===== config.mk =====
export PLATFORM = asap7
export DESIGN_NAME = product_uart_rx_flat
export DESIGN_NICKNAME = d
export VERILOG_FILES = /design/src/rtl/product_uart_rx_if.sv /design/src/rtl/product_uart_rx.sv /design/src/flat_wrapper.sv
export SDC_FILE = /design/constraint.sdc
export NUM_CORES = 1
export LEC_CHECK = 0
export BUFFER_PORTS_ARGS = -buffer_cell BUFx4_ASAP7_75t_R
export CAP_MARGIN = 20
export CORE_AREA = 1.2 1.2 6.9 8.2
export CORNER = WC
export CTS_BUF_LIST = BUFx8_ASAP7_75t_R
export DETAILED_ROUTE_END_ITERATION = 12
export DIE_AREA = 0 0 8.1 9.4
export HOLD_SLACK_MARGIN = 15.0
export PLACE_DENSITY = 0.8
export SLEW_MARGIN = 20
export SYNTH_ARGS = -nofsm -noshare
export SYNTH_HDL_FRONTEND = slang
export SYNTH_SLANG_ARGS = --single-unit

===== constraint.sdc =====
# times in ps, capacitances in fF
create_clock -name CLK -period 488 [get_ports CLK]
set_input_delay 97.6 -clock CLK [delete_from_list [all_inputs] [get_ports CLK]]
set_output_delay 97.6 -clock CLK [all_outputs]
set_load 1 [all_outputs]

===== src/rtl/product_uart_rx_if.sv =====
// Signal bundle between the serial line and the product receiver.
// The slave side is the receiver: it takes rx in and drives the rebuilt byte
// and its strobes. The master side drives the line and observes the results.
interface product_uart_rx_if;
  logic       rx;
  logic [7:0] product;
  logic       product_valid;
  logic       frame_err;
  logic       busy;

  modport master (output rx, input product, product_valid, frame_err, busy);
  modport slave  (input rx, output product, product_valid, frame_err, busy);
endinterface


===== src/rtl/product_uart_rx.sv =====
// 8N1 serial receiver that rebuilds the booth_multiplier signed product.
// The line is double-flopped, the start bit is confirmed at its centre, and
// each data and stop bit is sampled one full bit-time after the previous
// sample. IDLE is re-entered at mid-stop-bit, so back-to-back frames need no gap.
// A stop bit sampled low parks the receiver in BREAK until the line returns
// high, so a line held low cannot retrigger frames.
// CLKS_PER_BIT must be even, must be at least 4, and must match the transmitter.
module product_uart_rx #(
  parameter int CLKS_PER_BIT = 16
) (
  input  logic             CLK,
  input  logic             RST_N,
  product_uart_rx_if.slave bus
);

  localparam int               CNT_W     = $clog2(CLKS_PER_BIT);
  localparam logic [CNT_W-1:0] HALF_LAST = CNT_W'(CLKS_PER_BIT / 2 - 1);
  localparam logic [CNT_W-1:0] FULL_LAST = CNT_W'(CLKS_PER_BIT - 1);

  typedef enum logic [2:0] {
    ST_IDLE,
    ST_START,
    ST_DATA,
    ST_STOP,
    ST_BREAK
  } state_t;

  state_t           state_q, state_d;
  logic [CNT_W-1:0] cnt_q, cnt_d;
  logic [2:0]       bit_idx_q, bit_idx_d;
  logic [7:0]       shreg_q, shreg_d;
  logic [7:0]       product_q, product_d;
  logic             product_valid_q, product_valid_d;
  logic             frame_err_q, frame_err_d;
  logic             rx_meta_q, rx_s_q;

  // Two-flop synchronizer for the asynchronous line; it resets to the idle-high level.
  always_ff @(posedge CLK or negedge RST_N) begin
    if (!RST_N) begin
      rx_meta_q <= 1'b1;
      rx_s_q    <= 1'b1;
    end else begin
      rx_meta_q <= bus.rx;
      rx_s_q    <= rx_meta_q;
    end
  end

  // State, counters, shift register and the registered output strobes.
  always_ff @(posedge CLK or negedge RST_N) begin
    if (!RST_N) begin
      state_q         <= ST_IDLE;
      cnt_q           <= '0;
      bit_idx_q       <= '0;
      shreg_q         <= '0;
      product_q       <= '0;
      product_valid_q <= 1'b0;
      frame_err_q     <= 1'b0;
    end else begin
      state_q         <= state_d;
      cnt_q           <= cnt_d;
      bit_idx_q       <= bit_idx_d;
      shreg_q         <= shreg_d;
      product_q       <= product_d;
      product_valid_q <= product_valid_d;
      frame_err_q     <= frame_err_d;
    end
  end

  // Next-state logic: confirm the start bit at half a bit-time, then sample at every full bit-time.
  always_comb begin
    state_d         = state_q;
    cnt_d           = cnt_q;
    bit_idx_d       = bit_idx_q;
    shreg_d         = shreg_q;
    product_d       = product_q;
    product_valid_d = 1'b0;
    frame_err_d     = 1'b0;

    case (state_q)
      ST_IDLE: begin
        if (!rx_s_q) begin
          state_d = ST_START;
          cnt_d   = '0;
        end
      end

      ST_START: begin
        if (cnt_q == HALF_LAST) begin
          cnt_d = '0;
          if (!rx_s_q) begin
            state_d   = ST_DATA;
            bit_idx_d = '0;
          end else begin
            state_d = ST_IDLE;
          end
        end else begin
          cnt_d = cnt_q + CNT_W'(1);
        end
      end

      ST_DATA: begin
        if (cnt_q == FULL_LAST) begin
          cnt_d   = '0;
          shreg_d = {rx_s_q, shreg_q[7:1]};
          if (bit_idx_q == 3'd7) begin
            state_d = ST_STOP;
          end else begin
            bit_idx_d = bit_idx_q + 3'd1;
          end
        end else begin
          cnt_d = cnt_q + CNT_W'(1);
        end
      end

      ST_STOP: begin
        if (cnt_q == FULL_LAST) begin
          cnt_d = '0;
          if (rx_s_q) begin
            product_d       = shreg_q;
            product_valid_d = 1'b1;
            state_d         = ST_IDLE;
          end else begin
            frame_err_d = 1'b1;
            state_d     = ST_BREAK;
          end
        end else begin
          cnt_d = cnt_q + CNT_W'(1);
        end
      end

      ST_BREAK: begin
        if (rx_s_q) begin
          state_d = ST_IDLE;
        end
      end

      default: begin
        state_d = ST_IDLE;
      end
    endcase
  end

  assign bus.product       = product_q;
  assign bus.product_valid = product_valid_q;
  assign bus.frame_err     = frame_err_q;
  assign bus.busy          = (state_q != ST_IDLE);

endmodule


===== src/flat_wrapper.sv =====
// flat-port wrapper written by rule: the top's interface ports become plain ports
module product_uart_rx_flat 
#(
  parameter int CLKS_PER_BIT = 16
)
  (CLK, RST_N, bus_rx, bus_product, bus_product_valid, bus_frame_err, bus_busy);
  product_uart_rx_if bus_i ();
  input  logic CLK;
  input  logic RST_N;
  input wire logic [$bits(bus_i.rx)-1:0] bus_rx;
  output wire logic [$bits(bus_i.product)-1:0] bus_product;
  output wire logic [$bits(bus_i.product_valid)-1:0] bus_product_valid;
  output wire logic [$bits(bus_i.frame_err)-1:0] bus_frame_err;
  output wire logic [$bits(bus_i.busy)-1:0] bus_busy;
  assign bus_i.rx = bus_rx;
  assign bus_product = bus_i.product;
  assign bus_product_valid = bus_i.product_valid;
  assign bus_frame_err = bus_i.frame_err;
  assign bus_busy = bus_i.busy;
  product_uart_rx #(.CLKS_PER_BIT(CLKS_PER_BIT)) u_core (.CLK(CLK), .RST_N(RST_N), .bus(bus_i));
endmodule

---- Word level (Yosys, flattened, before mapping) ----
Cells that the tools add are included.
word-level totals
  bits in registers ....................... 30
  latch bits .............................. 0
  memory bits (writable) .................. 0
  memory bits (read-only) ................. 0
  input port bits ......................... 3
  memories ................................ 0
operators by class
  add/sub/neg operators ................... 2
  multiply operators ...................... 0
  divide/modulo/power cells ............... 0
  $lt $le $gt $ge ......................... 0
  equality and inequality tests ........... 15
  shift-type cells ........................ 0
  multiplexer cells ....................... 24
  bitwise gates (word level) .............. 0
  reduce and logical (&&, ||, !) cells .... 10
operators with widths
  cell                                                 count
  2-to-1 mux 3 bit                                     11
  case mux 3 bit (5 select lines)                      1
  2-to-1 mux 4 bit                                     3
  case mux 4 bit (3 select lines)                      1
  != test 2 x 1 -> 1 bit, second input constant        5
  equality test 3 x 2 -> 1 bit, second input constant  2
  equality test 3 bit, second input constant           2
  2-to-1 mux 1 bit                                     6
  != test 2 bit, second input constant                 3
  case mux 3 bit (2 select lines)                      1
  AND reduction 6 bit                                  1
  nonzero test 3 bit                                   2
  AND reduction 5 bit                                  1
  adder 4 x 1 -> 4 bit, second input constant          1
  equality test 4 x 3 -> 1 bit, second input constant  1
  equality test 4 bit, second input constant           1
  AND reduction 2 bit                                  2
  adder 3 x 1 -> 3 bit, second input constant          1
  equality test 3 x 1 -> 1 bit, second input constant  1
  zero test 3 bit                                      1
  AND reduction 3 bit                                  1
  2-to-1 mux 2 bit                                     1
  nonzero test 2 bit                                   1
  OR reduction 2 bit                                   1

---- Depth between registers and ports, before layout ----
Gate-level depths: netlist (run 1).
  depth after elaboration ................. 4
  mapped depth ............................ 7
  gate-level depth less buffers ........... 5

---- Worst setup path before layout (run 1) ----
Ideal clock, no wire load.
  path kind ............................... register to register
  start ................................... register u_core.cnt_q[1]
  end ..................................... register u_core.state_q[1]
  data arrival time ....................... 383.6 ps
  data required time ...................... 477.2 ps
  path slack .............................. 93.6 ps
  cell stages (with the launch flop) ...... 6
  path buffers ............................ 0
  clock period less this slack ............ 394.4 ps
  cells stage by stage .................... DFFASRHQNx1 > OR4x2 > AO21x1 > OA211x2 > OR3x1 > AND2x4
between the ends
  word-level cells in the longest chain between the ends .. 3
  elaborated cells on any way between the ends .. 6
  those cells by class .................... 5 x eq/ne; 1 x reduce/logical
ends and longest elaborated chain
  item                                                                        line                                                                   text
  start, declared                                                             product_uart_rx.sv:29                                                  logic [CNT_W-1:0] cnt_q, cnt_d;
  start signal, assigned                                                      product_uart_rx.sv:60                                                  cnt_q <= cnt_d;
  equality test 4 bit / equality test 4 x 3 -> 1 bit (equally long branches)  product_uart_rx.sv:102, product_uart_rx.sv:116, product_uart_rx.sv:88
  != test 2 x 1 -> 1 bit (no line)                                            -
  AND reduction 6 bit (no line) *                                             -
  end signal, assigned                                                        product_uart_rx.sv:59                                                  state_q <= state_d;
  end, declared                                                               product_uart_rx.sv:28                                                  state_t state_q, state_d;
Every way passes the cells marked *; elsewhere a longest branch is shown, timed or not.
A chain may end at the register's enable or synchronous reset.

---- Final worst setup path (run 1) ----
  start ................................... register u_core.state_q[1]
  end ..................................... output port bus_busy
between the ends
  word-level cells in the longest chain between the ends .. 1
ends and longest elaborated chain
  item                line                    text
  nonzero test 3 bit  product_uart_rx.sv:146  assign bus.busy = (state_q != ST_IDLE);
  end, declared       flat_wrapper.sv:14      output wire logic [$bits(bus_i.busy)-1:0] bus_busy;
No other way between the ends.

==> results of run 1 <==
-- flip-flops by register name, indices dropped and copies added, names as in the netlist --
| name | count |
|---|---|
| u_core.bus.product | 8 |
| u_core.shreg_q | 8 |
| u_core.cnt_q | 4 |
| u_core.bit_idx_q | 3 |
| u_core.state_q | 3 |
| u_core.bus.frame_err | 1 |
| u_core.bus.product_valid | 1 |
| u_core.rx_meta_q | 1 |
| u_core.rx_s_q | 1 |
-- logic make-up after synthesis --
group	share of synthesized area (%)
AO/OA/AOI/OAI	19.4
buffers and inverters	8.47
flip-flops	50.8
other	0.196
AND/OR/NAND/NOR	21.1
-- area by class of cell --
type	instances	area [µm²]
clock buffers	8	1.40
fillers	200	10.8
inverters	23	1.08
multi-input cells	89	9.05
flip-flops and latches	30	11.4
well taps	50	1.46
tie cells	30	1.31
repair buffers	15	1.47
-- metrics by stage --
step	power (mW)	setup slack, ps	cells	hold slack (ps)
CTS	0.200	59.6	245	44.1
finish	0.200	58.2	245	44.6
global route	0.207	46.3	245	42.4
global placement	0.136	80.9	237	71.2
detailed placement	0.138	73.2	237	72.0
floorplan	0.129	93.6	179	54.8
-- worst paths after layout --
check,start,endpoint,cells after the start
max,u_core.state_q[1]$_DFFE_PN0P_,bus_busy,3
min,bus_rx,u_core.rx_meta_q$_DFF_PN1_,1
max reg2reg,u_core.cnt_q[1]$_DFFE_PN0P_,u_core.bus.product[0]$_DFFE_PN0P_,4
min reg2reg,u_core.rx_meta_q$_DFF_PN1_,u_core.rx_s_q$_DFF_PN1_,1
max in group asynchronous,RST_N,u_core.rx_meta_q$_DFF_PN1_,1
min in group asynchronous,RST_N,u_core.bus.product[1]$_DFFE_PN0P_,1
-- per-layer routing --
metal  track usage (%)  part of all wire [%]  routed length, µm
M3                15.1                    58                205
M2                11.7                    34                119
M7                   0                     0                  0
M6                   0                     0                  0
M5                1.92                   2.3                  8
M4                1.96                   6.5                 23
-- cell usage in the layout, fill, tap and decap left out --
cell          n
OR3x1         6
INVx1        21
OAI21x1       3
NOR3x1        1
OAI22x1       2
DFFASRHQNx1  30
NOR2x1        4
AOI21x1      19
AND2x4        1
AO22x1        1
OA21x2        5
TIEHIx1      30
NAND2x1       7
AND3x1        4
AND4x1        1
AND2x2       19
AND4x2        1
OR2x4         1
BUFx8         8
OR4x1         1
INVx3         1
INVx4         1
BUFx2         2
BUFx4        13
OA211x2       2
AO21x1        7
OR4x2         4
-- report_power, final --
group	leakage (nW)	total (mW)	switching [mW]	internal, mW
combinational	222	0.0613	0.0292	0.0319
sequential	59.4	0.0759	0.0165	0.0594
clock	26.4	0.0626	0.0194	0.0432
-- worst max-delay path: stages, from the launching register on --
cell and delay, ps:
DFFASRHQNx1 137, AND2x2 69, NAND2x1 22, BUFx4 38
==> impl_metrics.csv, run 1 <==
group,metric,value,unit
status,outcome,"finished clean",
global_routing,grt_first_pass_wirelength,636,µm
sta,post-route-period-util,88.1,%
place,port_buffers,13,
setup_path,critPathKind,"flip-flop to output port",
clock_tree,worstSkewPairLatency,65,ps
sta,hold_viol_final,0,
floorplan,initial_core_util,59.0,%
drt,via_count,1405,
logic_synthesis,synth.area.top_cells,"DFFASRHQNx1 (51%), AOI21x1 (9.9%), AND2x2 (7.4%)",
clock_tree,postCtsSetupRepairBufs,0,
setup_path,cp.arrival,332,ps
floorplan,dieArea,76.1,µm²
layout,final_cell_area,27.1,µm²
layout,syn2layout_area_growth,21.4,%
flow_run,cap_viol_max_count,0,
pwr,ir_worst_vdd,4.15,mV
layout,nNetsFinal,197,
sta,rsz0062_at_grt,"false",
sta,tightest_slew,122,ps
setup_path,start_kind,"flip-flop",
logic_synthesis,synth_top_area_cell,"DFFASRHQNx1",
logic_synthesis,synthFlopType,"DFFASRHQNx1",
floorplan,io_pins,14,
global_routing,track_usage,6.37,%
drt,drt_iter0_drc,9,
layout,antenna_cells,0,
drt,wirelength,355,µm
floorplan,fp-row-count,25,
global_routing,gr-total-overflow,0,
sta,drv_slew,0,
place,dpl-instance-area,25.7,µm²
place,gp_congestion,0.477,
drt,wire_per_inst,1.45,µm
clock_tree,ctsResizeCount,0,
place,hpwlAfterDp,272,µm
drt,drt-pass1-iter-count,3,
logic_synthesis,yosysSeqAreaShare,50.8,%
global_routing,grt_pass1_vias,1427,
clock_tree,clk_pin_slew,20,ps
logic_synthesis,synthArstFlopShare,100,%
sta,finalSetupTns,0,ps
setup_path,path_max_fanout,10,
drt,drtAntennaViolNets,0,
logic_synthesis,yosys.area.top_type_share,50.8,%
clock_tree,cts.sinks,30,
drt,drc,0,
global_routing,grt_max_degree,31,
floorplan,dieWidth,8.10,µm
logic_synthesis,synth_cell_types,28,
hold_path,hold_path_class,"primary input to flip-flop",
clock_tree,cts_buffer_depth,2,
sta,slew_headroom,61.9,%
sta,setup_viol,0,
logic_synthesis,postSynthAreaPerCell,0.149,µm²
clock_tree,h-tree-depth,2,
drt,viasPerCell,5.73,
clock_tree,cts_inserted_buffers,5,
pwr,p_leak,307,nW
logic_synthesis,synth_most_common_cell,"DFFASRHQNx1",
logic_synthesis,synth_area,22.4,µm²
floorplan,core_area,37.9,µm²
logic_synthesis,yosys-top-cells-count,"DFFASRHQNx1 (30), INVx1 (21), AND2x2 (19), AOI21x1 (19)",
sta,min_period,430,ps
clock_tree,ctsRootBufferMaster,"BUFx8",
layout,fin_util,71.6,%
sta,fmax,2330,MHz
layout,drive_gt1_share,29.7,%
logic_synthesis,yosysWarnings,1,
clock_tree,ctsHoldBuffers,0,
logic_synthesis,syn-instance-count,150,
logic_synthesis,ys_seq_elements,30,
pwr,pwr_density_cell,7360,mW/mm²
setup_path,r2r_setup_slack,74,ps
setup_path,required,390,ps
sta,fin_skew,2.88,ps
setup_path,end_kind,"output port",
floorplan,die_y,9.40,µm
clock_tree,tritoncts,"built",
(Power assumes the default switching activity.)
==> run 2: changes to the inputs <==
--- a/config.mk
+++ b/config.mk
@@ -7,13 +7,12 @@
 export LEC_CHECK = 0
 export BUFFER_PORTS_ARGS = -buffer_cell BUFx4_ASAP7_75t_R
 export CAP_MARGIN = 20
-export CORE_AREA = 1.2 1.2 6.9 8.2
+export CORE_AREA = 1.2 1.2 7 8.3
 export CORNER = WC
-export CTS_BUF_LIST = BUFx8_ASAP7_75t_R
 export DETAILED_ROUTE_END_ITERATION = 12
-export DIE_AREA = 0 0 8.1 9.4
+export DIE_AREA = 0 0 8.2 9.5
 export HOLD_SLACK_MARGIN = 15.0
-export PLACE_DENSITY = 0.8
+export PLACE_DENSITY = 0.78
 export SLEW_MARGIN = 20
 export SYNTH_ARGS = -nofsm -noshare
 export SYNTH_HDL_FRONTEND = slang
==> run 2 against run 1 <==
Net effect: global-route usage fell by 0.30 points; worst hold slack got worse by 15 ps; sequential share of layout area is 0.80 points higher; highest routed layer unchanged.
==> impl_metrics.csv, run 2 (same netlist as run 1, synthesis figures left out) <==
group,metric,value,unit
sta,slew_headroom,60.9,%
layout,antenna_cells,0,
pwr,pwr-share-seq,42.1,%
pwr,pwr-share-comb,34.0,%
flow_run,cap_viol_max_count,0,
clock_tree,worstSkewPairLatency,73,ps
drt,via_count,1399,
layout,instances_no_fill,245,
hold_path,min_from,"bus_rx",
sta,tightest_slew,125,ps
sta,hold_viol_final,0,
place,port_buffers,13,
sta,finalSetupTns,0,ps
pwr,total_power,0.179,mW
setup_path,r2r-end,"u_core.bus.product[2]$_DFFE_PN0P_",
setup_path,end_kind,"output port",
setup_path,path_max_fanout,10,
place,place_inst,237,
setup_path,critPathSlowestCell,"DFFASRHQNx1",
clock_tree,clk_pin_slew,44,ps
floorplan,die_y,9.50,µm
clock_tree,postCtsSetupRepairBufs,0,
floorplan,io_pins,14,
setup_path,critPathTopFamily,"flip-flops",
drt,drt-pass1-iter-count,2,
floorplan,fp-row-count,25,
sta,post-route-period-util,91.9,%
pwr,ir_worst_vdd,3.46,mV
setup_path,r2r-start,"u_core.cnt_q[1]$_DFFE_PN0P_",
sta,min_period,449,ps
sta,fmax,2230,MHz
floorplan,core_area,38.6,µm²
layout,fin_util,68.9,%
setup_path,critPathKind,"flip-flop to output port",
setup_path,cp.arrival,351,ps
hold_path,min_path_cells,1,
setup_path,r2r_setup_slack,71,ps
drt,drt_iter0_drc,13,
global_routing,grt_max_degree,31,
pwr,pwr_density_cell,6730,mW/mm²
sta,holdWs,29.7,ps
sta,fin_skew,6.80,ps
clock_tree,h-tree-depth,2,
place,gp_congestion,0.472,
pwr,p_leak,296,nW
floorplan,dieArea,77.9,µm²
floorplan,dieWidth,8.20,µm
sta,rsz0062_at_grt,"false",
clock_tree,tritoncts,"built",
global_routing,track_usage,6.07,%
global_routing,grt_pass1_vias,1381,
clock_tree,cts.sinks,30,
pwr,internal_power,0.115,mW
hold_path,hold-path-endpoint,"u_core.rx_meta_q$_DFF_PN1_",
clock_tree,ctsHoldBuffers,0,
global_routing,gr-total-overflow,0,
clock_tree,ctsRootBufferMaster,"BUFx2",
layout,final_cell_mix,"DFFASRHQNx1 (30), TIEHIx1 (30), INVx1 (21), AND2x2 (19), AOI21x1 (19)",
clock_tree,cts_inserted_buffers,5,
drt,drtAntennaViolNets,0,
status,outcome,"finished clean",
drt,wire_per_inst,1.39,µm
setup_path,slowest_delay,145,ps
pwr,clkPwrFrac,24.0,%
setup_path,crit_chain,"AND2x2, NAND2x1, BUFx4",
hold_path,hold_path_class,"primary input to flip-flop",
global_routing,grt_first_pass_wirelength,609,µm
setup_path,cp_num_buf_inv,1,
layout,drive_gt1_share,29.7,%
layout,nNetsFinal,197,
setup_path,required,390,ps
sta,setup_viol,0,
drt,drc,0,
place,hpwlAfterDp,264,µm
floorplan,initial_core_util,57.9,%
setup_path,r2r_cells,4,
drt,wirelength,341,µm
pwr,power.switching,0.0639,mW
sta,drv_slew,0,
drt,viasPerCell,5.71,
pwr,power.share.switching,35.6,%
clock_tree,cts_buffer_depth,2,
setup_path,start_kind,"flip-flop",
layout,syn2layout_area_growth,19.1,%
clock_tree,ctsResizeCount,0,
-- run 2: changes by cell type in the layout (fill, tap and decap cells not counted) --
cell	change
BUFx8	-5
BUFx2	+5
-- run 2: worst max path at each step --
stage	from	depth (start not counted)	to	slack, ps
after floorplan	u_core.cnt_q[1]$_DFFE_PN0P_	5	u_core.state_q[1]$_DFFE_PN0P_	94
after global placement	u_core.cnt_q[2]$_DFFE_PN0P_	5	u_core.state_q[1]$_DFFE_PN0P_	83
after detailed placement	u_core.cnt_q[1]$_DFFE_PN0P_	4	u_core.bus.product[4]$_DFFE_PN0P_	78
after CTS	u_core.state_q[1]$_DFFE_PN0P_	3	bus_busy	41
after global routing	u_core.state_q[1]$_DFFE_PN0P_	3	bus_busy	25
final	u_core.state_q[1]$_DFFE_PN0P_	3	bus_busy	39
-- run 2: power by group through the flow --
stage	sequential, mW	combinational, mW	clock (mW)
2_1_floorplan	0.0711	0.0580	0
3_3_place_gp	0.0764	0.0594	0
3_5_place_dp	0.0768	0.0607	0
4_1_cts	0.0754	0.0609	0.0431
5_1_grt	0.0767	0.0647	0.0450
6_report	0.0754	0.0608	0.0429
-- run 2: area by class of cell --
| cell class | count | area, µm² |
|---|---|---|
| Sequential cell | 30 | 11.4 |
| Clock buffer | 8 | 0.889 |
| Tie cell | 30 | 1.31 |
| Inverter | 23 | 1.08 |
| Multi-Input combinational cell | 89 | 9.05 |
| Fill cell | 214 | 12.0 |
| Timing Repair Buffer | 15 | 1.47 |
| Tap cell | 50 | 1.46 |
-- run 2: metrics by stage --
stage | instance area, µm² | worst slack, ps
floorplan | 23.6 | 93.6
global placement | 25.7 | 82.9
detailed placement | 25.7 | 78.4
CTS | 26.6 | 40.9
global route | 26.6 | 25.4
finish | 26.6 | 39.4
-- run 2: per-layer routing --
layer	wire, µm	part of all wire (%)	GRT usage [%]
M2	122	36	11.9
M3	193	57	13.7
M4	18	5.3	1.85
M5	7	2.1	1.87
M6	0	0	0
M7	0	0	0
==> run 3: changes to the inputs <==
--- a/config.mk
+++ b/config.mk
@@ -13,6 +13,7 @@
 export DIE_AREA = 0 0 8.2 9.5
 export HOLD_SLACK_MARGIN = 15.0
 export PLACE_DENSITY = 0.78
+export RECOVER_POWER = 50
 export SLEW_MARGIN = 20
 export SYNTH_ARGS = -nofsm -noshare
 export SYNTH_HDL_FRONTEND = slang
==> run 3 against run 2 <==
Net effect: setup slack is the same; flip-flop and latch count is the same; register-to-register slack is essentially flat; final cell count is the same; via count is the same; maximum frequency is the same; first-iteration DRC count is the same; final area shrank 0.11%; largest cell class unchanged; global-route usage is the same; total power is essentially flat.
==> impl_metrics.csv, run 3 (same netlist as run 1, synthesis figures left out) <==
group,metric,value,unit
setup_path,critPathTopFamily,"flip-flops",
sta,slew_headroom,36.8,%
setup_path,critPathKind,"flip-flop to output port",
drt,via_count,1399,
setup_path,cp.arrival,351,ps
sta,setup_viol,0,
global_routing,grt_pass1_vias,1381,
pwr,pwr-share-comb,33.9,%
pwr,clkPwrFrac,24.0,%
pwr,total_power,0.179,mW
sta,finalSetupTns,0,ps
layout,fillCellCount,214,
floorplan,io_pins,14,
clock_tree,ctsHoldBuffers,0,
sta,rsz0062_at_grt,"false",
setup_path,r2r-start,"u_core.cnt_q[1]$_DFFE_PN0P_",
drt,wire_per_inst,1.39,µm
floorplan,initial_core_util,57.9,%
floorplan,die_y,9.50,µm
sta,hold_viol_final,0,
flow_run,cap_viol_max_count,0,
setup_path,end_kind,"output port",
drt,drt-pass1-iter-count,2,
place,gp_congestion,0.472,
clock_tree,postCtsSetupRepairBufs,0,
setup_path,critPathSlowestCell,"DFFASRHQNx1",
pwr,pwr_density_cell,6730,mW/mm²
layout,multiInputGateArea,9.05,µm²
pwr,p_leak,295,nW
hold_path,min_path_cells,1,
floorplan,dieWidth,8.20,µm
layout,final_cell_mix,"DFFASRHQNx1 (30), TIEHIx1 (30), INVx1 (21), AND2x2 (19), AOI21x1 (19)",
hold_path,min_from,"bus_rx",
pwr,power.share.switching,35.7,%
sta,drv_slew,0,
global_routing,gr-total-overflow,0,
setup_path,cp_num_buf_inv,1,
drt,wirelength,341,µm
floorplan,core_area,38.6,µm²
sta,min_period,449,ps
place,hpwlAfterDp,264,µm
pwr,pwr-share-seq,42.1,%
clock_tree,worstSkewPairLatency,73,ps
pwr,power.switching,0.0639,mW
setup_path,cp-startpoint,"u_core.state_q[1]$_DFFE_PN0P_",
place,port_buffers,13,
drt,drc,0,
floorplan,dieArea,77.9,µm²
layout,antenna_cells,0,
setup_path,cp.depth,3,
sta,post-route-period-util,91.9,%
layout,nNetsFinal,197,
layout,drive_gt1_share,29.7,%
layout,regArea,11.4,µm²
clock_tree,ctsResizeCount,0,
sta,fmax,2230,MHz
clock_tree,h-tree-depth,2,
floorplan,fp-row-count,25,
drt,drtAntennaViolNets,0,
clock_tree,ctsRootBufferMaster,"BUFx2",
setup_path,slowest_delay,145,ps
drt,viasPerCell,5.71,
sta,fin_skew,6.80,ps
hold_path,hold_path_class,"primary input to flip-flop",
clock_tree,clk_pin_slew,44,ps
sta,tightest_slew,202,ps
pwr,internal_power,0.115,mW
clock_tree,tritoncts,"built",
clock_tree,cts_inserted_buffers,5,
setup_path,crit_chain,"AND2x2, NAND2x1, BUFx4",
global_routing,track_usage,6.07,%
global_routing,grt_first_pass_wirelength,609,µm
drt,drt_iter0_drc,13,
pwr,ir_worst_vdd,3.46,mV
setup_path,r2r_cells,4,
layout,syn2layout_area_growth,19.0,%
status,outcome,"finished clean",
clock_tree,cts.sinks,30,
setup_path,required,390,ps
setup_path,path_max_fanout,10,
global_routing,grt_max_degree,31,
clock_tree,cts_buffer_depth,2,
setup_path,start_kind,"flip-flop",
==> run 3: cell types whose count changed in the layout (fill, tap and decap cells not counted) <==
cell / change
BUFx2: +1
BUFx4: -1
==> run 3: power groups by stage <==
stage               Sequential (mW)  Clock (mW)  Combinational, mW
finish                       0.0754      0.0429             0.0608
CTS                          0.0754      0.0431             0.0609
floorplan                    0.0711           0             0.0580
detailed placement           0.0768           0             0.0607
global placement             0.0764           0             0.0594
global route                 0.0767      0.0450             0.0646
==> run 3: worst paths after layout <==
path                                                     end  slack [ps]
hold reg to reg                      u_core.rx_s_q$_DFF_PN1_          71
setup reg to reg           u_core.bus.product[2]$_DFFE_PN0P_          71
hold / removal                    u_core.rx_meta_q$_DFF_PN1_          30
min in group asynchronous      u_core.state_q[2]$_DFFE_PN0P_          54
setup / recovery                                    bus_busy          39
max in group asynchronous         u_core.rx_meta_q$_DFF_PN1_         340
==> run 3: layout make-up <==
type                       count  share of cell area (%)
timing repair buffer          15                    5.42
clock buffer                   8                    3.34
sequential                    30                    42.7
multi-input combinational     89                    34.0
tap                           50                    5.48
tie                           30                    4.93
inverter                      23                    4.05
==> run 3: stage by stage <==
stage | setup slack, ps | hold WS, ps | cells | util, % | area [µm²]
after detailed placement | 78.4 | 71.8 | 237 | 66.6 | 25.7
final | 39.4 | 29.7 | 245 | 68.9 | 26.6
after global placement | 82.9 | 67.3 | 237 | 66.6 | 25.7
after CTS | 40.9 | 28.4 | 245 | 68.9 | 26.6
after floorplan | 93.6 | 54.8 | 179 | - | 23.6
after global routing | 25.4 | 22.8 | 245 | 68.9 | 26.6
==> run 3: metal layers <==
metal | vias to the layer above | global-route usage (%) | wire length [µm]
M6 | 0 | 0 | 0
M2 | 796 | 11.9 | 122
M7 | - | 0 | 0
M1 | 545 | - | -
M5 | 0 | 1.87 | 7
M4 | 11 | 1.85 | 18
M3 | 47 | 13.7 | 193
